This design was run with modified .lib files in place of the original ASAP7 PDK's. Gate delays, capacitances and power were changed (see the excerpt below), so these are not the results of the original ASAP7. The PDK's .lef, .gds and wire RC files are unchanged.

File: src/rtl/baud_cfg_pkg.sv
// rtl/baud_cfg_pkg.sv - shared types and constants for the baud configuration controller
// Contents:
//   DIV_W, DEF_DIV : default divisor width and reset divisor
//   st_e           : sequencer states RUN, PEND, APPLY, HOLD
//   cnt_w()        : bits needed by a down-counter that is loaded with n-1
package baud_cfg_pkg;

  localparam int DIV_W   = 16;
  localparam int DEF_DIV = 325;

  typedef enum logic [1:0] {
    RUN   = 2'd0,
    PEND  = 2'd1,
    APPLY = 2'd2,
    HOLD  = 2'd3
  } st_e;

  // Smallest width able to hold n-1 (at least one bit).
  function automatic int cnt_w(input int n);
    int w;
    w = 1;
    while ((1 << w) < n) w++;
    return w;
  endfunction

endpackage

File: src/rtl/baud_cfg_timer.sv
// rtl/baud_cfg_timer.sv - loadable down-counter with done flag
// Ports:
//   clk, reset : clock, asynchronous active-high reset
//   load       : load load_val this cycle (wins over counting)
//   load_val   : W-bit start value
//   done       : counter has reached zero
module baud_cfg_timer #(
  parameter int W = 4
) (
  input  logic         clk,
  input  logic         reset,
  input  logic         load,
  input  logic [W-1:0] load_val,
  output logic         done
);

  logic [W-1:0] cnt;

  always_ff @(posedge clk or posedge reset) begin
    if (reset) begin
      cnt <= '0;
    end else if (load) begin
      cnt <= load_val;
    end else if (cnt != '0) begin
      cnt <= cnt - W'(1);
    end
  end

  assign done = (cnt == '0);

endmodule

File: src/rtl/baud_cfg_ctrl.sv
// rtl/baud_cfg_ctrl.sv - divisor shadowing and safe apply sequencing for the baud generator
// Optional feature macro: BAUD_CFG_TIMEOUT_EN (forced apply after TIMEOUT_CYC PEND cycles)
// Ports:
//   clk, reset           : clock, asynchronous active-high reset
//   cfg_en               : UART enable
//   cfg_wr, cfg_div      : one-cycle divisor write strobe and value
//   tx_busy, rx_busy     : TX / RX inside a frame
//   div_out, bg_enable   : divisor and enable to the baud generator
//   cfg_pending          : accepted write not yet applied
//   cfg_ack              : pulse, divisor applied or write was a no-op
//   div_err              : pulse, zero divisor rejected
//   cfg_forced           : pulse with cfg_ack when the apply was forced by timeout
module baud_cfg_ctrl #(
  parameter int DIV_W       = baud_cfg_pkg::DIV_W,
  parameter int DEF_DIV     = baud_cfg_pkg::DEF_DIV,
  parameter int HOLD_CYC    = 2,
  parameter int TIMEOUT_CYC = 4096
) (
  input  logic             clk,
  input  logic             reset,
  input  logic             cfg_en,
  input  logic             cfg_wr,
  input  logic [DIV_W-1:0] cfg_div,
  input  logic             tx_busy,
  input  logic             rx_busy,
  output logic [DIV_W-1:0] div_out,
  output logic             bg_enable,
  output logic             cfg_pending,
  output logic             cfg_ack,
  output logic             div_err,
  output logic             cfg_forced
);

  import baud_cfg_pkg::*;

  localparam int TMR_W = cnt_w((HOLD_CYC > TIMEOUT_CYC) ? HOLD_CYC : TIMEOUT_CYC);
  localparam logic [DIV_W-1:0] DEF_DIV_V = DIV_W'(DEF_DIV);
  localparam logic [TMR_W-1:0] HOLD_VAL  = TMR_W'(HOLD_CYC - 1);

  st_e              state, state_n;
  logic [DIV_W-1:0] shadow, shadow_d, div_d;
  logic             pend_d, ack_d, err_d, bg_d;
  logic             rearm, rearm_d;
  logic             wr_nz, wr_zero, quiet, capture, hold_exit, ack_exit, timeout;
  logic             tmr_load, tmr_done;
  logic [TMR_W-1:0] tmr_val;

  assign wr_zero = cfg_wr && (cfg_div == '0);
  assign wr_nz   = cfg_wr && (cfg_div != '0);
  // A disabled UART has nothing in flight, so it counts as quiescent.
  assign quiet   = (!tx_busy && !rx_busy) || !cfg_en;
  // A write landing while a value is being applied re-arms the sequence.
  assign capture   = ((state == APPLY) || (state == HOLD)) && wr_nz && (cfg_div != shadow);
  assign hold_exit = (state == HOLD) && tmr_done;
  assign ack_exit  = hold_exit && !(rearm || capture);

`ifdef BAUD_CFG_TIMEOUT_EN
  localparam logic [TMR_W-1:0] TO_VAL = TMR_W'(TIMEOUT_CYC - 1);
  // A write in the same cycle restarts the wait instead of timing out.
  assign timeout = (state == PEND) && tmr_done && !cfg_wr;
`else
  assign timeout = 1'b0;
`endif

  baud_cfg_timer #(.W(TMR_W)) u_timer (
    .clk      (clk),
    .reset    (reset),
    .load     (tmr_load),
    .load_val (tmr_val),
    .done     (tmr_done)
  );

  // State and registered outputs.
  always_ff @(posedge clk or posedge reset) begin
    if (reset) begin
      state       <= RUN;
      div_out     <= DEF_DIV_V;
      shadow      <= DEF_DIV_V;
      bg_enable   <= 1'b0;
      cfg_pending <= 1'b0;
      cfg_ack     <= 1'b0;
      div_err     <= 1'b0;
      rearm       <= 1'b0;
    end else begin
      state       <= state_n;
      div_out     <= div_d;
      shadow      <= shadow_d;
      bg_enable   <= bg_d;
      cfg_pending <= pend_d;
      cfg_ack     <= ack_d;
      div_err     <= err_d;
      rearm       <= rearm_d;
    end
  end

  // Next state.
  always_comb begin
    state_n = state;
    case (state)
      RUN:     if (wr_nz && (cfg_div != div_out)) state_n = PEND;
      PEND:    if (quiet || timeout) state_n = APPLY;
      APPLY:   state_n = HOLD;
      HOLD:    if (tmr_done) state_n = (rearm || capture) ? PEND : RUN;
      default: state_n = RUN;
    endcase
  end

  // Next values of the registered outputs.
  always_comb begin
    shadow_d = shadow;
    div_d    = div_out;
    pend_d   = cfg_pending;
    ack_d    = 1'b0;
    err_d    = wr_zero;
    rearm_d  = 1'b0;
    bg_d     = ((state_n == RUN) || (state_n == PEND)) ? cfg_en : 1'b0;
    case (state)
      RUN: begin
        if (wr_nz) begin
          if (cfg_div == div_out) begin
            ack_d = 1'b1;
          end else begin
            shadow_d = cfg_div;
            pend_d   = 1'b1;
          end
        end
      end
      PEND: begin
        if (wr_nz) shadow_d = cfg_div;
        // shadow_d already carries a same-cycle write, so the newest value is applied.
        if (state_n == APPLY) div_d = shadow_d;
      end
      APPLY, HOLD: begin
        if (capture) shadow_d = cfg_div;
        rearm_d = (rearm || capture) && !hold_exit;
        if (ack_exit) begin
          pend_d = 1'b0;
          ack_d  = 1'b1;
        end
      end
      default: ;
    endcase
  end

  // The shared timer counts HOLD from APPLY, and the PEND timeout from PEND entry or a write.
  always_comb begin
    tmr_load = 1'b0;
    tmr_val  = HOLD_VAL;
    if (state == APPLY) begin
      tmr_load = 1'b1;
    end
`ifdef BAUD_CFG_TIMEOUT_EN
    else if ((state_n == PEND) && ((state != PEND) || cfg_wr)) begin
      tmr_load = 1'b1;
      tmr_val  = TO_VAL;
    end
`endif
  end

`ifdef BAUD_CFG_TIMEOUT_EN
  logic forced_q;

  always_ff @(posedge clk or posedge reset) begin
    if (reset) begin
      forced_q   <= 1'b0;
      cfg_forced <= 1'b0;
    end else begin
      cfg_forced <= ack_exit && forced_q;
      if ((state == PEND) && (state_n == APPLY)) begin
        forced_q <= !quiet;
      end else if (hold_exit) begin
        forced_q <= 1'b0;
      end
    end
  end
`else
  assign cfg_forced = 1'b0;
`endif

endmodule

File: config.mk
export PLATFORM = asap7
export DESIGN_NAME = baud_cfg_ctrl
export DESIGN_NICKNAME = d
export VERILOG_FILES = /design/src/rtl/baud_cfg_pkg.sv /design/src/rtl/baud_cfg_timer.sv /design/src/rtl/baud_cfg_ctrl.sv
export SDC_FILE = /design/constraint.sdc
export NUM_CORES = 1
export LEC_CHECK = 0
export ABC_AREA = 0
export BC_NLDM_LIB_FILES = /design/modified/asap7sc7p5t_AO_RVT_FF_nldm_211120.lib /design/modified/asap7sc7p5t_INVBUF_RVT_FF_nldm_220122.lib /design/modified/asap7sc7p5t_OA_RVT_FF_nldm_211120.lib /design/modified/asap7sc7p5t_SIMPLE_RVT_FF_nldm_211120.lib /design/modified/asap7sc7p5t_SEQ_RVT_FF_nldm_220123.lib
export BUFFER_PORTS_ARGS = -buffer_cell BUFx2_ASAP7_75t_R
export CAP_MARGIN = 20
export CORE_MARGIN = 2
export CORE_UTILIZATION = 50
export CORNER = BC
export DETAILED_ROUTE_END_ITERATION = 8
export PLACE_DENSITY = 0.78
export REMOVE_ABC_BUFFERS = 1
export SLEW_MARGIN = 20
export SYNTH_ARGS = -nofsm -noshare
export SYNTH_HDL_FRONTEND = slang
export SYNTH_SLANG_ARGS = --single-unit
File: constraint.sdc
# times in ps, capacitances in fF
create_clock -name clk -period 460 [get_ports clk]
set_clock_uncertainty 20 [all_clocks]
set_input_delay 92 -clock clk [delete_from_list [all_inputs] [get_ports clk]]
set_output_delay 92 -clock clk [all_outputs]
set_load 3 [all_outputs]
File: asap7_excerpts/config.mk
# From asap7/config.mk (excerpt)
# The design's config.mk overrides what is set with ?=.
export DONT_USE_CELLS          = *x1p*_ASAP7* *xp*_ASAP7*
export DONT_USE_CELLS          += SDF* ICG*
export PLACE_DENSITY ?= 0.60
export MIN_ROUTING_LAYER       ?= M2
export MIN_CLK_ROUTING_LAYER   ?= M4
export MAX_ROUTING_LAYER       ?= M7
File: asap7_excerpts/tech.lef
# From asap7/lef/asap7_tech_1x_201209.lef (excerpt)
LAYER M1
  TYPE ROUTING ;
  DIRECTION VERTICAL ;
  PITCH 0.036 ;
  WIDTH 0.018 ;
END M1
LAYER M2
  TYPE ROUTING ;
  DIRECTION HORIZONTAL ;
  WIDTH 0.018 ;
  PITCH 0.045 0.036 ;
END M2
LAYER M3
  TYPE ROUTING ;
  DIRECTION VERTICAL ;
  PITCH 0.036 ;
  WIDTH 0.018 ;
END M3
LAYER M4
  TYPE ROUTING ;
  DIRECTION HORIZONTAL ;
  PITCH 0.048 ;
  WIDTH 0.024 ;
END M4
LAYER M5
  TYPE ROUTING ;
  DIRECTION VERTICAL ;
  PITCH 0.048 ;
  WIDTH 0.024 ;
END M5
LAYER M6
  TYPE ROUTING ;
  DIRECTION HORIZONTAL ;
  PITCH 0.064 ;
  WIDTH 0.032 ;
END M6
LAYER M7
  TYPE ROUTING ;
  DIRECTION VERTICAL ;
  PITCH 0.064 ;
  WIDTH 0.032 ;
  TYPE ROUTING ;
  DIRECTION VERTICAL ;
END M7
# From asap7/lef/asap7sc7p5t_28_R_1x_220121a.lef (excerpt)
SITE asap7sc7p5t
  CLASS CORE ;
  SIZE 0.054 BY 0.270 ;
END asap7sc7p5t
File: asap7_excerpts/setRC.tcl
# From asap7/setRC.tcl (excerpt)
# kohm/um and fF/um, for estimates until the routed wires are extracted.
set_layer_rc -layer M2 -resistance 4.62311E-02 -capacitance 1.84542E-01
set_layer_rc -layer M3 -resistance 3.63251E-02 -capacitance 1.53955E-01
set_layer_rc -layer M4 -resistance 2.03083E-02 -capacitance 1.89434E-01
set_layer_rc -layer M5 -resistance 1.93005E-02 -capacitance 1.71593E-01
set_layer_rc -layer M6 -resistance 1.18619E-02 -capacitance 1.76146E-01
set_layer_rc -layer M7 -resistance 1.25311E-02 -capacitance 1.47030E-01
set_wire_rc -signal -resistance 3.23151E-02 -capacitance 1.73323E-01
set_wire_rc -clock -resistance 5.13971E-02 -capacitance 1.44549E-01
File: asap7_excerpts/modified/cells.lib
/* Modified .lib (not the original ASAP7 values) */
/* Excerpt of the modified library that the flow read. Cells: for some kinds of gate, the type with
   the most instances after synthesis of run 1. Some cells of the worst setup path after layout of
   run 1 are included. Some of that path's arcs have their delay table, with only the index points
   near the path's slews and loads. Where several tables fit an arc's edges, the slowest sets its
   delay; tables that set no delay on this path are left out. Further tables are examples, with
   their first few index points only. All files have the units and conditions of the first. Other
   cells, attributes and tables are omitted. */
/* /design/modified/asap7sc7p5t_AO_RVT_FF_nldm_211120.lib (modified) */
library (asap7sc7p5t_AO_RVT_FF_nldm_211120) {
  delay_model : table_lookup;
  capacitive_load_unit (1,ff);
  leakage_power_unit : "1pW";
  time_unit : "1ps";
  voltage_unit : "1V";
  input_threshold_pct_fall : 50;
  input_threshold_pct_rise : 50;
  nom_voltage : 0.77;
  output_threshold_pct_fall : 50;
  output_threshold_pct_rise : 50;
  slew_lower_threshold_pct_fall : 10;
  slew_lower_threshold_pct_rise : 10;
  slew_upper_threshold_pct_fall : 90;
  slew_upper_threshold_pct_rise : 90;
  lu_table_template (delay_template_7x7_x1) {
    variable_1 : input_net_transition;
    variable_2 : total_output_net_capacitance;
  }
  cell (AO21x1_ASAP7_75t_R) {
    area : 0.08748;
    leakage_power () {
      value : 114.821;
    }
    pin (Y) {
      direction : output;
      function : "(A1 * A2) + (B)";
    }
    pin (A1) {
      direction : input;
      capacitance : 0.496006;
    }
    pin (A2) {
      direction : input;
      capacitance : 0.507338;
    }
    pin (B) {
      direction : input;
      capacitance : 0.50757;
    }
  }
  cell (AO222x2_ASAP7_75t_R) {
    area : 0.17496;
    pin (Y) {
      direction : output;
      function : "(A1 * A2) + (B1 * B2) + (C1 * C2)";
      timing () {
        related_pin : "C2";
        timing_sense : positive_unate;
        timing_type : combinational;
        when : "(A1 * !A2 * B1 * !B2 * C1)";
        cell_fall (delay_template_7x7_x1) {
          index_1 ("20, 40, 80, 160");
          index_2 ("1.44, 2.88, 5.76");
          values ( \
            "31.966, 35.019, 39.8616", \
            "37.8364, 40.8957, 45.7042", \
            "47.3161, 50.4498, 55.3394", \
            "61.0851, 64.4436, 69.5645" \
          );
        }
      }
    }
    pin (A1) {
      direction : input;
      capacitance : 0.489607;
    }
    pin (A2) {
      direction : input;
      capacitance : 0.4623;
    }
    pin (B1) {
      direction : input;
      capacitance : 0.486538;
    }
    pin (B2) {
      direction : input;
      capacitance : 0.449409;
    }
    pin (C1) {
      direction : input;
      capacitance : 0.52189;
    }
    pin (C2) {
      direction : input;
      capacitance : 0.487482;
    }
  }
}
/* /design/modified/asap7sc7p5t_INVBUF_RVT_FF_nldm_220122.lib (modified) */
library (asap7sc7p5t_INVBUF_RVT_FF_nldm_211120) {
  lu_table_template (delay_template_7x7_x1) {
    variable_1 : input_net_transition;
    variable_2 : total_output_net_capacitance;
  }
  cell (BUFx2_ASAP7_75t_R) {
    area : 0.0729;
    leakage_power () {
      value : 110.463;
    }
    pin (Y) {
      direction : output;
      function : "A";
      timing () {
        related_pin : "A";
        timing_sense : positive_unate;
        timing_type : combinational;
        cell_fall (delay_template_7x7_x1) {
          index_1 ("5, 10");
          index_2 ("2.88, 5.76");
          values ( \
            "18.7266, 23.3052", \
            "20.6941, 25.2376" \
          );
        }
      }
    }
    pin (A) {
      direction : input;
      capacitance : 0.427011;
    }
  }
  cell (INVx1_ASAP7_75t_R) {
    area : 0.04374;
    leakage_power () {
      value : 37.8348;
    }
    pin (Y) {
      direction : output;
      function : "!A";
      timing () {
        related_pin : "A";
        timing_sense : negative_unate;
        timing_type : combinational;
        cell_rise (delay_template_7x7_x1) {
          index_1 ("5, 10");
          index_2 ("0.72, 1.44");
          values ( \
            "5.97175, 8.24243", \
            "7.67116, 10.176" \
          );
        }
      }
    }
    pin (A) {
      direction : input;
      capacitance : 0.615344;
    }
  }
}
/* /design/modified/asap7sc7p5t_OA_RVT_FF_nldm_211120.lib (modified) */
library (asap7sc7p5t_OA_RVT_FF_nldm_211120) {
  lu_table_template (delay_template_7x7_x1) {
    variable_1 : input_net_transition;
    variable_2 : total_output_net_capacitance;
  }
  power_lut_template (power_template_7x7_x1) {
    variable_1 : input_transition_time;
    variable_2 : total_output_net_capacitance;
  }
  cell (OA21x2_ASAP7_75t_R) {
    area : 0.10206;
    leakage_power () {
      value : 164.566;
    }
    pin (Y) {
      direction : output;
      function : "(A1 * B) + (A2 * B)";
      timing () {
        related_pin : "A2";
        timing_sense : positive_unate;
        timing_type : combinational;
        cell_fall (delay_template_7x7_x1) {
          index_1 ("20, 40");
          index_2 ("5.76, 11.52");
          values ( \
            "38.9817, 49.0882", \
            "45.8304, 56.0974" \
          );
        }
      }
      internal_power () {
        related_pin : "B";
        when : "(!A1 * A2)";
        rise_power (power_template_7x7_x1) {
          index_1 ("5, 10, 20");
          index_2 ("1.44, 2.88");
          values ( \
            "0.320595, 0.335431", \
            "0.311883, 0.325735", \
            "0.304861, 0.314773" \
          );
        }
      }
    }
    pin (A1) {
      direction : input;
      capacitance : 0.612173;
    }
    pin (A2) {
      direction : input;
      capacitance : 0.642005;
    }
    pin (B) {
      direction : input;
      capacitance : 0.629958;
    }
  }
}
/* /design/modified/asap7sc7p5t_SIMPLE_RVT_FF_nldm_211120.lib (modified) */
library (asap7sc7p5t_SIMPLE_RVT_FF_nldm_250407) {
  lu_table_template (delay_template_7x7) {
    variable_1 : input_net_transition;
    variable_2 : total_output_net_capacitance;
  }
  power_lut_template (power_template_7x7) {
    variable_1 : input_transition_time;
    variable_2 : total_output_net_capacitance;
  }
  cell (AND2x2_ASAP7_75t_R) {
    area : 0.08748;
    cell_leakage_power : 161.759;
    leakage_power () {
      value : 161.759;
    }
    pin (Y) {
      direction : output;
      function : "(A * B)";
      timing () {
        related_pin : "A";
        timing_sense : positive_unate;
        timing_type : combinational;
        cell_rise (delay_template_7x7) {
          index_1 ("5, 10, 20");
          index_2 ("1.44, 2.88, 5.76");
          values ( \
            "15.686, 18.3719, 23.0051", \
            "16.733, 19.4163, 24.0434", \
            "18.6015, 21.2991, 25.9399" \
          );
        }
      }
    }
    pin (A) {
      direction : input;
      capacitance : 0.497664;
    }
    pin (B) {
      direction : input;
      capacitance : 0.50777;
    }
  }
  cell (NAND2x1_ASAP7_75t_R) {
    area : 0.08748;
    cell_leakage_power : 87.6274;
    leakage_power () {
      value : 87.6274;
    }
    pin (Y) {
      direction : output;
      function : "(!A) + (!B)";
      timing () {
        related_pin : "A";
        timing_sense : negative_unate;
        timing_type : combinational;
        cell_rise (delay_template_7x7) {
          index_1 ("5, 10, 20");
          index_2 ("0.72, 1.44");
          values ( \
            "10.0814, 12.6844", \
            "12.2122, 14.8307", \
            "15.9826, 19.0982" \
          );
        }
      }
    }
    pin (A) {
      direction : input;
      capacitance : 1.06819;
    }
    pin (B) {
      direction : input;
      capacitance : 1.06974;
    }
  }
  cell (NOR2x1_ASAP7_75t_R) {
    area : 0.08748;
    cell_leakage_power : 60.5522;
    leakage_power () {
      value : 60.5522;
    }
    pin (Y) {
      direction : output;
      function : "(!A * !B)";
      timing () {
        related_pin : "A";
        timing_sense : negative_unate;
        timing_type : combinational;
        cell_rise (delay_template_7x7) {
          index_1 ("5, 10, 20");
          index_2 ("0.72, 1.44, 2.88");
          values ( \
            "9.06105, 11.5838, 16.518", \
            "10.6886, 13.2919, 18.2507", \
            "12.7854, 15.8892, 21.3993" \
          );
        }
      }
    }
    pin (A) {
      direction : input;
      capacitance : 0.784397;
    }
    pin (B) {
      direction : input;
      capacitance : 0.795017;
    }
  }
  cell (OR2x2_ASAP7_75t_R) {
    area : 0.08748;
    pin (Y) {
      direction : output;
      function : "(A) + (B)";
      timing () {
        related_pin : "A";
        timing_sense : positive_unate;
        timing_type : combinational;
        cell_fall (delay_template_7x7) {
          index_1 ("5, 10");
          index_2 ("1.44, 2.88");
          values ( \
            "26.2599, 30.1421", \
            "28.1336, 32.0127" \
          );
        }
      }
    }
    pin (A) {
      direction : input;
      capacitance : 0.419107;
    }
    pin (B) {
      direction : input;
      capacitance : 0.417591;
    }
  }
  cell (OR4x1_ASAP7_75t_R) {
    area : 0.10206;
    cell_leakage_power : 94.2403;
    leakage_power () {
      value : 94.2403;
    }
    pin (Y) {
      direction : output;
      function : "(A) + (B) + (C) + (D)";
      timing () {
        related_pin : "D";
        timing_sense : positive_unate;
        timing_type : combinational;
        cell_fall (delay_template_7x7) {
          index_1 ("10, 20");
          index_2 ("0.72, 1.44");
          values ( \
            "41.5104, 46.0538", \
            "43.8902, 48.4461" \
          );
        }
      }
    }
    pin (A) {
      direction : input;
      capacitance : 0.479559;
    }
    pin (B) {
      direction : input;
      capacitance : 0.447961;
    }
    pin (C) {
      direction : input;
      capacitance : 0.447004;
    }
    pin (D) {
      direction : input;
      capacitance : 0.460223;
    }
  }
  cell (OR5x1_ASAP7_75t_R) {
    area : 0.11664;
    pin (Y) {
      direction : output;
      function : "(A) + (B) + (C) + (D) + (E)";
      timing () {
        related_pin : "E";
        timing_sense : positive_unate;
        timing_type : combinational;
        cell_fall (delay_template_7x7) {
          index_1 ("10, 20");
          index_2 ("1.44, 2.88, 5.76, 11.52");
          values ( \
            "56.1075, 64.2643, 77.6856, 100.963", \
            "58.4094, 66.5548, 79.9561, 103.234" \
          );
        }
      }
    }
    pin (A) {
      direction : input;
      capacitance : 0.414158;
    }
    pin (B) {
      direction : input;
      capacitance : 0.381409;
    }
    pin (C) {
      direction : input;
      capacitance : 0.379946;
    }
    pin (D) {
      direction : input;
      capacitance : 0.380242;
    }
    pin (E) {
      direction : input;
      capacitance : 0.410004;
    }
  }
  cell (TIEHIx1_ASAP7_75t_R) {
    area : 0.04374;
    cell_leakage_power : 1.34051;
    leakage_power () {
      value : 1.34051;
    }
    pin (H) {
      direction : output;
      function : "1";
    }
  }
  cell (XNOR2x2_ASAP7_75t_R) {
    area : 0.16038;
    cell_leakage_power : 236.178;
    leakage_power () {
      value : 236.178;
    }
    pin (Y) {
      direction : output;
      function : "(A * B) + (!A * !B)";
      timing () {
        related_pin : "A";
        timing_sense : non_unate;
        timing_type : combinational;
        cell_rise (delay_template_7x7) {
          index_1 ("5, 10, 20");
          index_2 ("1.44, 2.88");
          values ( \
            "23.4309, 25.9931", \
            "24.7365, 27.3048", \
            "27.0216, 29.5866" \
          );
        }
      }
      internal_power () {
        related_pin : "B";
        rise_power (power_template_7x7) {
          index_1 ("5, 10, 20");
          index_2 ("1.44, 2.88");
          values ( \
            "1.56314, 1.58781", \
            "1.5482, 1.5714", \
            "1.53915, 1.56281" \
          );
        }
      }
    }
    pin (A) {
      direction : input;
      capacitance : 0.725101;
    }
    pin (B) {
      direction : input;
      capacitance : 0.679608;
    }
  }
}
/* /design/modified/asap7sc7p5t_SEQ_RVT_FF_nldm_220123.lib (modified) */
library (asap7sc7p5t_SEQ_RVT_FF_nldm_220123) {
  lu_table_template (delay_template_7x7) {
    variable_1 : input_net_transition;
    variable_2 : total_output_net_capacitance;
  }
  power_lut_template (passive_power_template_7x1) {
    variable_1 : input_transition_time;
  }
  cell (DFFASRHQNx1_ASAP7_75t_R) {
    area : 0.37908;
    leakage_power () {
      value : 238.339;
    }
    pin (QN) {
      direction : output;
      function : "IQN";
      timing () {
        related_pin : "CLK";
        timing_sense : non_unate;
        timing_type : rising_edge;
        cell_rise (delay_template_7x7) {
          index_1 ("5, 10");
          index_2 ("0.72, 1.44");
          values ( \
            "45.441, 49.7852", \
            "47.3046, 51.6612" \
          );
        }
      }
    }
    pin (CLK) {
      direction : input;
      capacitance : 0.452837;
      internal_power () {
        when : "(!D * !RESETN * !SETN * !QN)";
        rise_power (passive_power_template_7x1) {
          index_1 ("5, 10");
          values ( \
            "0.45492, 0.448338" \
          );
        }
      }
    }
    pin (D) {
      direction : input;
      capacitance : 0.561086;
    }
    pin (RESETN) {
      direction : input;
      capacitance : 0.722618;
    }
    pin (SETN) {
      direction : input;
      capacitance : 1.04801;
    }
    ff (IQN,IQNN) {
      clear : "!SETN";
      clocked_on : "CLK";
      next_state : "!D";
      preset : "!RESETN";
    }
  }
}
Results with the modified .lib:
# --- Use of the excerpt's cells after synthesis of run 1 ---
synth_cell_usage:
  columns: ["cell", "count", "area_um2"]
  rows:
  - ["DFFASRHQNx1", 51, 19.333]
  - ["INVx1", 42, 1.837]
  - ["XNOR2x2", 28, 4.491]
  - ["OA21x2", 27, 2.756]
  - ["NAND2x1", 26, 2.274]
  - ["AO21x1", 25, 2.187]
  - ["BUFx2", 22, 1.604]
  - ["AND2x2", 20, 1.750]
  - ["AO222x2", 16, 2.799]
  - ["NOR2x1", 9, 0.787]
  - ["OR4x1", 7, 0.714]
  - ["OR5x1", 6, 0.700]
  - ["OR2x2", 5, 0.437]
  - ["TIEHIx1", 1, 0.044]
  - ["types not in the excerpt (15)", 59, 7.334]
  - ["total", 344, 49.047]

# --- Cell delays on the worst setup path of the routed design of run 1 ---
# Extracted parasitics: loads include the wires, and delays are computed at the effective capacitance, not at the whole load.
layout_launch:
  path_kind: "input-to-reg"
  input_arrival_ps: 92.0
layout_path_arcs:
  columns: ["cell", "arc", "edge_in_out", "wire_delay_in_ps", "in_slew_ps", "output_load_fF", "cell_delay_ps"]
  rows:
  - ["BUFx2", "A to Y", "fall to fall", 0.0, 0.1, 3.83, 18.1]
  - ["OR4x1", "D to Y", "fall to fall", 0.5, 16.1, 0.69, 42.8]
  - ["OR5x1", "E to Y", "fall to fall", 0.0, 15.1, 3.24, 66.9]
  - ["OA21x2", "A2 to Y", "fall to fall", 0.4, 39.5, 5.92, 45.7]
  - ["OA211x2", "C to Y", "fall to fall", 0.5, 28.4, 12.70, 71.6]
  - ["AO222x2", "C2 to Y", "fall to fall", 1.6, 56.5, 0.58, 39.9]
  - ["OR2x2", "A to Y", "fall to fall", 0.0, 9.6, 0.61, 25.7]
layout_capture:
  t_arrival_ps: 405.8
  required_ps: 487.5
  path_slack_ps: 81.8

Results with the modified .lib:
==> summary.md, run 1 <==
| Metric | Value |
|---|---|
| Run status | finished, final reports clean |
| Nets | 447 |
| Post-Synthesis Cells | 344 |
| Gr usage total | 6.441% |
| N_diodes | 0 |
| Synth async-reset ratio | 100.0% |
| Place WS | 33.24 ps |
| P_int | 763.6 µW |
| PortBufs | 41 |
| Global-route wire length before repair | 1647 µm |
| Die area | 193.3 µm² |
| #FFs+latches synth | 51 |
| Starting DRT DRC Count | 129 |
| Crit path from | cfg_div[15] |
| Achievable Freq | 2644 MHz |
| Share of cells above drive strength 1 | 38.73% |
| ANT nets after route | 0 |
| Seq pwr share | 40.3% |
| Hpwl dp | 768.4 µm |
| Detail Route M4 WL | 99 µm |
| Maxcap violations | 0 |
| CORE AREA | 95.53 µm² |
| CP endpoint | shadow[5] |
| Clock power share | 6.9% |
| # hold bufs at CTS | 0 |
| CP arrival | 406 ps |
| Peak VDD IR | 4.255 mV |
| Pleak | 0.04004 µW |
| Synth cell count leaders | DFFASRHQNx1, INVx1, XNOR2x2 |
| I/O pin count | 43 |
| Starting Density | 51.34% |
| R2r startpoint | div_out[8] |
| Sw frac | 29.93% |
| Setup repair bufs after CTS | 0 |
| Pwr dens | 19,550 nW/µm² |
| Final wirelength | 1030 µm |
| Synth Flop Type | DFFASRHQNx1 |
| Yosys warnings | 1 |
| Site row count | 36 |
| Post_cts resized | 0 |
| Sequential cell area | 19.33 µm² |
| Clock Latency Late Sink | 49 ps |
| Fillcell total | 515 |
| Total CTS buffers | 5 |
| M2 wire length | 394 µm |
| Drt wl/cell | 2.068 µm |
| Placed instance count | 490 |
| Final setup margin | 81.75 ps |
| Overall Power | 1090 µW |
| Final setup viols | 0 |
| 1st-pass router iterations | 4 |
| Logic pwr share | 52.8% |
| Max FO, Critical Path | 17 |
| Sequential area share after synthesis | 39.42% |
| Area contributors post-synth | DFFASRHQNx1, XNOR2x2, AO222x2 |
| Switching power | 326.2 µW |
| Final Non-Filler Cells | 498 |
| Setup TNS Final | 0 ps |
| Library cells used by synthesis | 29 |
| WP data required | 488 ps |
| Largest area contributor in the netlist | DFFASRHQNx1 |
| Tmin final | 378.2 ps |
| Final GP Congestion | 0.5734 |
| DR vias | 3,484 |
| Max_slew headroom | 51.39% |
| CTS Buffer Depth | 2 |
| CTS H-tree depth | 2 |
| CP max-delay cell | OA211x2 |
| CTS clk-pin slew, worst paths | 41 ps |
| Root buffer cell | BUFx2 |
| Post-synth top area share | 39.42% |
| Synth Cell Area | 49.05 µm² |
| CTS tree | done |
| Crit path depth | 7 |
| Total grt overflow | 0 |
| Worst R2R End | shadow[5] |
| Fin crit share | 82.23% |
| # DRC | 0 |
| Vias in the first global route | 3,173 |
| Tightest Pin Transition | 155.6 ps |
| Most common cell in the synthesized netlist | DFFASRHQNx1 |
| Largest net degree at the start of global routing | 27 |
| Crit path largest cell delay | 72 ps |
| M3 wire len | 505 µm |
| Vias per inst | 6.996 |
| Crit path cell chain | BUFx2 -> OR4x1 -> OR5x1 -> OA21x2 -> OA211x2 -> AO222x2 -> OR2x2 |
| # clock sinks | 51 |
| Hold WS | 26.68 ps |
| Worst setup path class | primary input to flip-flop |
| Syn_area_per_cell | 0.1426 µm² |
| Crit path buf inv count | 1 |
| Chip Width | 13.90 µm |
| FF-to-FF path depth | 6 |
| Worst setup EP type | flip-flop |
| Die height | 13.90 µm |
| Critical path startpoint category | primary input |
| Layout overhead on the synthesized area | 13.67% |
| Reg2Reg Setup Slack | 108 ps |
| Worst path top cell family by delay | compound AO/OA/AOI/OAI gates |
| Slew Viols, Final | 0 |
| RSZ-0062 raised after global routing | false |
| Tightest Hold Check Type | flip-flop to flip-flop |
| Area of the multi-input gates | 26.01 µm² |
| Final hold violation count | 0 |
-- kinds of logic (layout without fill, tap and decap cells) --
kind of cell | after synthesis | in the layout | synth area share [%]
other | 2 | 52 | 0.1784
buffers and inverters | 66 | 98 | 7.372
and+or+nand+nor | 92 | 92 | 17.90
DFF | 51 | 51 | 39.42
AOI/OAI and AO/OA | 96 | 96 | 23.04
xor gates and xnor gates | 37 | 37 | 12.10
-- stage by stage --
stage | util (%) | area (µm²)
2_1_floorplan | - | 49.46
3_3_place_gp | 57.74 | 55.16
3_5_place_dp | 57.74 | 55.16
4_1_cts | 58.36 | 55.75
5_1_grt | 58.36 | 55.75
6_report | 58.36 | 55.75
-- power by group through the flow --
stage | combinational [µW] | sequential, µW | clock, µW
floorplan | 478 | 444 | 0
global placement | 568 | 445 | 0
detailed placement | 574 | 446 | 0
CTS | 576 | 439 | 75.6
global route | 597 | 445 | 80.8
finish | 575 | 440 | 74.9
-- worst reg2reg max path, stage by stage (launching register included) --
cell,delay [ps]
DFFASRHQNx1,67
XNOR2x2,35
OR4x1,40
OR5x1,57
OA211x2,65
AO222x2,41
OR2x2,26
-- per-layer routing --
metal  vias to the layer above  track usage [%]  part of all wire [%]
M4                          27            1.787                   9.6
M7                           -                0                     0
M2                        1945            14.89                    38
M3                         216            12.99                    49
M6                           0                0                     0
M5                           0            1.622                   2.9
M1                        1296                -                     -
-- registers in the layout, indices dropped and copies added (netlist names) --
register,cells
u_timer.cnt,12
rearm,1
cfg_ack,1
div_out,16
bg_enable,1
state,2
div_err,1
shadow,16
cfg_pending,1
-- worst min path at each step --
stage / start / end / slack (ps) / depth (start not counted)
4_1_cts: u_timer.cnt[11] / u_timer.cnt[11] / 28 / 1
3_5_place_dp: u_timer.cnt[11] / u_timer.cnt[11] / 29 / 1
6_report: u_timer.cnt[11] / u_timer.cnt[11] / 27 / 1
5_1_grt: cfg_en / bg_enable / 25 / 2
2_1_floorplan: u_timer.cnt[11] / u_timer.cnt[11] / 26 / 1
3_3_place_gp: u_timer.cnt[11] / u_timer.cnt[11] / 28 / 1
-- layout make-up --
cell class | count | share of cell area (%)
clock buffers | 5 | 0.6538
clock inverters | 3 | 0.4184
inverters | 42 | 3.295
multi-input cells | 225 | 46.65
flip-flops and latches | 51 | 34.68
well taps | 72 | 3.766
tie cells | 52 | 4.079
repair buffers | 48 | 6.459
-- cells in the final DEF, fill, tap and decap left out, types with 3 or more instances in the layout --
master	instances
BUFx3	7
AND3x1	7
AND4x1	4
NAND2x1	26
AO222x2	16
DFFASRHQNx1	51
NOR2x1	9
OR2x2	5
OA211x2	3
AO22x1	16
NOR3x1	3
OA21x2	27
OR5x1	6
XOR2x2	9
TIEHIx1	51
AND2x2	20
BUFx2	46
AO21x1	25
XNOR2x2	28
OR4x1	7
INVx1	42
AOI21x1	6
No activity file was read; power rests on OpenSTA's default activity.
==> inputs of run 2 (changes only) <==
- clock period: 460 -> 375 ps (I/O delays scaled with it)
Results with the modified .lib:
==> run 2 against run 1 <==
  * Clock power is 38% higher
  * Total power is 24% higher
  * Sequential cell count stayed put
  * Critical path depth stayed put
  * Routed wire length is 1.9% lower
  * Via count is 2.5% higher
  * First-iteration DRC count is 49% lower
  * Count of clock-buffer cells in the layout is 1 higher
  * Cell area is 3.2% higher
  * Critical endpoint is now cfg_ack
  * Highest routed layer unchanged
==> summary.md, run 2 (synthesized netlist as in run 1, its figures left out) <==
| Metric | Value |
|---|---|
| Slew Viols, Final | 0 |
| M2 wire length | 374 µm |
| Fin crit share | 89.37% |
| Site row count | 36 |
| Vias in the first global route | 3,333 |
| Total grt overflow | 0 |
| Area of the multi-input gates | 26.01 µm² |
| Critical path startpoint category | flip-flop |
| WP data required | 387 ps |
| Max_slew headroom | 44.71% |
| CTS tree | done |
| Pwr dens | 23,480 nW/µm² |
| Worst setup path class | flip-flop to flip-flop |
| Vias per inst | 6.921 |
| Share of cells above drive strength 1 | 41.22% |
| Pleak | 0.04240 µW |
| M3 wire len | 505 µm |
| Layout overhead on the synthesized area | 17.33% |
| # DRC | 0 |
| Final setup viols | 0 |
| Detail Route M4 WL | 107 µm |
| Final GP Congestion | 0.5779 |
| Run status | finished, final reports clean |
| Peak VDD IR | 6.131 mV |
| Root buffer cell | BUFx2 |
| CP most frequent cell | OR5x1 |
| Commonest non-fill, non-tap cells in the layout | DFFASRHQNx1, TIEHIx1, BUFx2 |
| Crit path depth | 7 |
| PortBufs | 41 |
| Worst Hold Depth | 2 |
| DR vias | 3,571 |
| Fillcell total | 512 |
| Max FO, Critical Path | 3 |
| Setup repair bufs after CTS | 0 |
| CP max-delay cell | DFFASRHQNx1 |
| Chip Width | 13.90 µm |
| Fin util | 60.24% |
| 1st-pass router iterations | 4 |
| Worst setup EP type | flip-flop |
| RSZ-0062 raised after global routing | false |
| Largest net degree at the start of global routing | 26 |
| CORE AREA | 95.53 µm² |
| Starting DRT DRC Count | 66 |
| Sequential cell area | 19.33 µm² |
| Drt wl/cell | 1.957 µm |
| Final wirelength | 1010 µm |
| CP arrival | 347 ps |
| I/O pin count | 43 |
| ANT nets after route | 0 |
| Overall Power | 1351 µW |
| CTS H-tree depth | 2 |
| Tmin final | 335.1 ps |
| Die area | 193.3 µm² |
| FF-to-FF path depth | 7 |
| N_diodes | 0 |
| Crit path largest cell delay | 65 ps |
| # hold bufs at CTS | 0 |
| Crit path buf inv count | 1 |
| Regs by FF count | div_out: 16 flops, shadow: 16 flops, u_timer.cnt: 12 flops |
| Maxcap violations | 0 |
| CTS clk-pin slew, worst paths | 41 ps |
| Achievable Freq | 2984 MHz |
| Total CTS buffers | 5 |
| CTS Buffer Depth | 2 |
| # clock sinks | 51 |
| Tightest Hold Check Type | primary input to flip-flop |
| Hpwl dp | 771.5 µm |
| Die height | 13.90 µm |
| Clock Latency Late Sink | 50 ps |
| Starting Density | 51.34% |
| Worst path top cell family by delay | simple AND/OR/NAND/NOR gates |
| Crit path cell chain | XNOR2x2 -> OR4x1 -> OR5x1 -> OA21x2 -> OR5x1 -> BUFx3 -> NAND2x1 |
| Post_cts resized | 0 |
| Nets | 465 |
| Global-route wire length before repair | 1664 µm |
| Final hold violation count | 0 |
| Setup TNS Final | 0 ps |
| Gr usage total | 6.399% |
| Tightest Pin Transition | 176.9 ps |
==> run 2: cell types whose count changed in the layout (fill, tap and decap cells not counted), sizes merged <==
| cell | previous run | this run |
|---|---|---|
| BUF | 53 | 72 |
| INV | 45 | 44 |
==> run 2: worst reg2reg max path, delay by kind of cell, from the launching register on <==
kind	cells	stage delay [ps]
flops	1	65
compound gates	1	29
simple gates	4	151
buf+inv	1	21
xor+xnor	1	33
==> run 2: per-stage QoR <==
step	instances	hold WS, ps	instance area, µm²	setup slack [ps]
detailed placement	508	29.34	56.85	-3.847
global placement	508	28.40	56.85	-2.263
global route	516	7.226	57.55	34.65
floorplan	370	26.03	49.46	-32.84
finish	516	10.25	57.55	39.86
CTS	516	9.570	57.55	42.60
==> run 2: layer usage <==
layer,track usage [%],vias up,share of wire [%]
M3,13.13,221,50
M7,0,-,0
M5,1.206,0,2.3
M6,0,0,0
M2,14.65,1985,37
M4,2.051,33,11
M1,-,1332,-
==> run 2: power breakdown <==
| group | switching (µW) | internal (µW) | leakage (µW) |
|---|---|---|---|
| combinational | 251 | 459 | 0.0343 |
| sequential | 81.1 | 458 | 0.00745 |
| clock | 64.2 | 38.3 | 0.000612 |
| total | 397 | 955 | 0.0424 |
==> run 2: area by class of cell <==
cell class              instances  area share [%]
tie cells                      52           3.952
repair buffers                 66           9.197
clock buffers                   6          0.8867
flip-flops and latches         51           33.60
clock inverters                 2          0.3294
multi-input cells             225           45.20
well taps                      72           3.648
inverters                      42           3.192
==> run 2: worst paths after layout <==
check,startpoint,to,slack (ps)
hold reg to reg,u_timer.cnt[11],u_timer.cnt[11],28
hold / removal,cfg_en,bg_enable,10
setup reg to reg,shadow[1],cfg_ack,40
max in group asynchronous,reset,cfg_ack,205
setup / recovery,shadow[1],cfg_ack,40
min in group asynchronous,reset,shadow[15],38
==> inputs of run 3 (changes only) <==
- PLACE_DENSITY: 0.78 -> 0.71
Results with the modified .lib:
==> run 3 against run 2 <==
  * Sequential cell count unchanged
  * Worst setup slack better by 0.99 ps
  * Die area unchanged
  * Largest cell class unchanged
  * Maximum frequency grew 0.30%
  * Worst hold slack barely moved
  * Routed wire length increased by 0.79%
  * Via count is 0.11% higher
  * Highest routed layer unchanged
  * Critical endpoint unchanged
==> summary.md, run 3 (synthesized netlist as in run 1, its figures left out) <==
| Metric | Value |
|---|---|
| Die area | 193.3 µm² |
| Max FO, Critical Path | 3 |
| PortBufs | 41 |
| Tightest Pin Transition | 137.5 ps |
| I/O pin count | 43 |
| Vias in the first global route | 3,180 |
| Total grt overflow | 0 |
| Post_cts resized | 0 |
| Placed instance count | 511 |
| Crit path largest cell delay | 65 ps |
| Crit path cell chain | XNOR2x2 -> OR4x1 -> OR5x1 -> OA21x2 -> OR5x1 -> BUFx3 -> NAND2x1 |
| # clock sinks | 51 |
| Crit path buf inv count | 1 |
| CTS H-tree depth | 2 |
| Starting Density | 51.34% |
| Largest net degree at the start of global routing | 52 |
| # DRC | 0 |
| Tightest Hold Check Type | primary input to flip-flop |
| Worst R2R End | cfg_ack |
| 1st-pass router iterations | 3 |
| DR vias | 3,575 |
| Clock Latency Late Sink | 50 ps |
| Final setup viols | 0 |
| Site row count | 36 |
| CTS clk-pin slew, worst paths | 40 ps |
| Starting DRT DRC Count | 79 |
| HP Start | cfg_en |
| Worst setup EP type | flip-flop |
| Final GP Congestion | 0.5827 |
| Pwr dens | 23,230 nW/µm² |
| Tmin final | 334.2 ps |
| Hold path endpoint | bg_enable |
| CORE AREA | 95.53 µm² |
| CP arrival | 351 ps |
| Overall Power | 1341 µW |
| Pleak | 0.04262 µW |
| Final instance area | 57.71 µm² |
| Hpwl dp | 771.5 µm |
| Layout overhead on the synthesized area | 17.66% |
| Final hold violation count | 0 |
| Drt wl/cell | 1.961 µm |
| CP max-delay cell | DFFASRHQNx1 |
| Reg2Reg Setup Slack | 41 ps |
| Commonest non-fill, non-tap cells in the layout | DFFASRHQNx1, TIEHIx1, BUFx2 |
| # hold bufs at CTS | 0 |
| RSZ-0062 raised after global routing | false |
| WP data required | 392 ps |
| Total CTS buffers | 5 |
| Worst Hold Depth | 2 |
| CP most frequent cell | OR5x1 |
| CTS tree | done |
| Global-route wire length before repair | 1614 µm |
| Slew Viols, Final | 0 |
| N_diodes | 0 |
| Placement Cell Area | 57.11 µm² |
| ANT nets after route | 0 |
| CTS Buffer Depth | 2 |
| R2r startpoint | shadow[1] |
| Share of cells above drive strength 1 | 41.61% |
| Achievable Freq | 2993 MHz |
| Setup repair bufs after CTS | 0 |
| Worst setup path class | flip-flop to flip-flop |
| Maxcap violations | 0 |
| Max_slew headroom | 57.02% |
| Die height | 13.90 µm |
| Critical path startpoint category | flip-flop |
| Fin crit share | 89.11% |
| Hold WS | 10.23 ps |
| Final wirelength | 1018 µm |
| Chip Width | 13.90 µm |
| Place WS | -1.459 ps |
| Peak VDD IR | 5.306 mV |
| Nets | 468 |
| FF-to-FF path depth | 7 |
| Run status | finished, final reports clean |
| Gr usage total | 6.332% |
| Worst path top cell family by delay | simple AND/OR/NAND/NOR gates |
| Final setup margin | 40.85 ps |
| Final Non-Filler Cells | 519 |
| Vias per inst | 6.888 |
| Regs by FF count | div_out: 16 flops, shadow: 16 flops, u_timer.cnt: 12 flops |
| Root buffer cell | BUFx2 |
-- run 3: cell count changes in the layout (fill, tap and decap cells not counted), sizes merged --
cell	before	now
INV	44	45
BUF	72	74
-- run 3: per-layer routing --
metal	wire length [µm]	global-route usage (%)	vias up
M1	-	-	1338
M2	404	15.22	2006
M3	484	12.14	202
M4	97	1.909	29
M5	31	1.642	0
M6	0	0	0
M7	0	0	-
-- run 3: layout make-up --
type / instances / area, µm²
fill: 522 / 37.82
multi-input combinational: 225 / 26.01
sequential: 51 / 19.33
timing repair buffer: 69 / 5.555
tie: 52 / 2.274
tap: 72 / 2.100
inverter: 42 / 1.837
clock buffer: 5 / 0.3645
clock inverter: 3 / 0.2333
-- run 3: power breakdown --
group          internal [µW]  switching, µW
Combinational            459            252
Sequential               458           79.6
Clock                   27.7           65.1
Total                    944            396
-- run 3: worst max-delay path by stage --
stage | start | to | slack (ps) | cells after the start
after detailed placement | cfg_div[8] | state[0] | -1 | 8
after global placement | cfg_div[8] | state[0] | -4 | 8
final | shadow[1] | cfg_ack | 41 | 7
after CTS | shadow[1] | cfg_ack | 41 | 7
after floorplan | state[1] | state[0] | -33 | 3
after global routing | div_out[8] | shadow[2] | 35 | 8
-- run 3: per-stage QoR --
stage	utilization, %	setup TNS (ps)
2_1_floorplan	-	-172.4
3_3_place_gp	59.78	-6.738
3_5_place_dp	59.78	-1.459
4_1_cts	60.41	0
5_1_grt	60.41	0
6_report	60.41	0
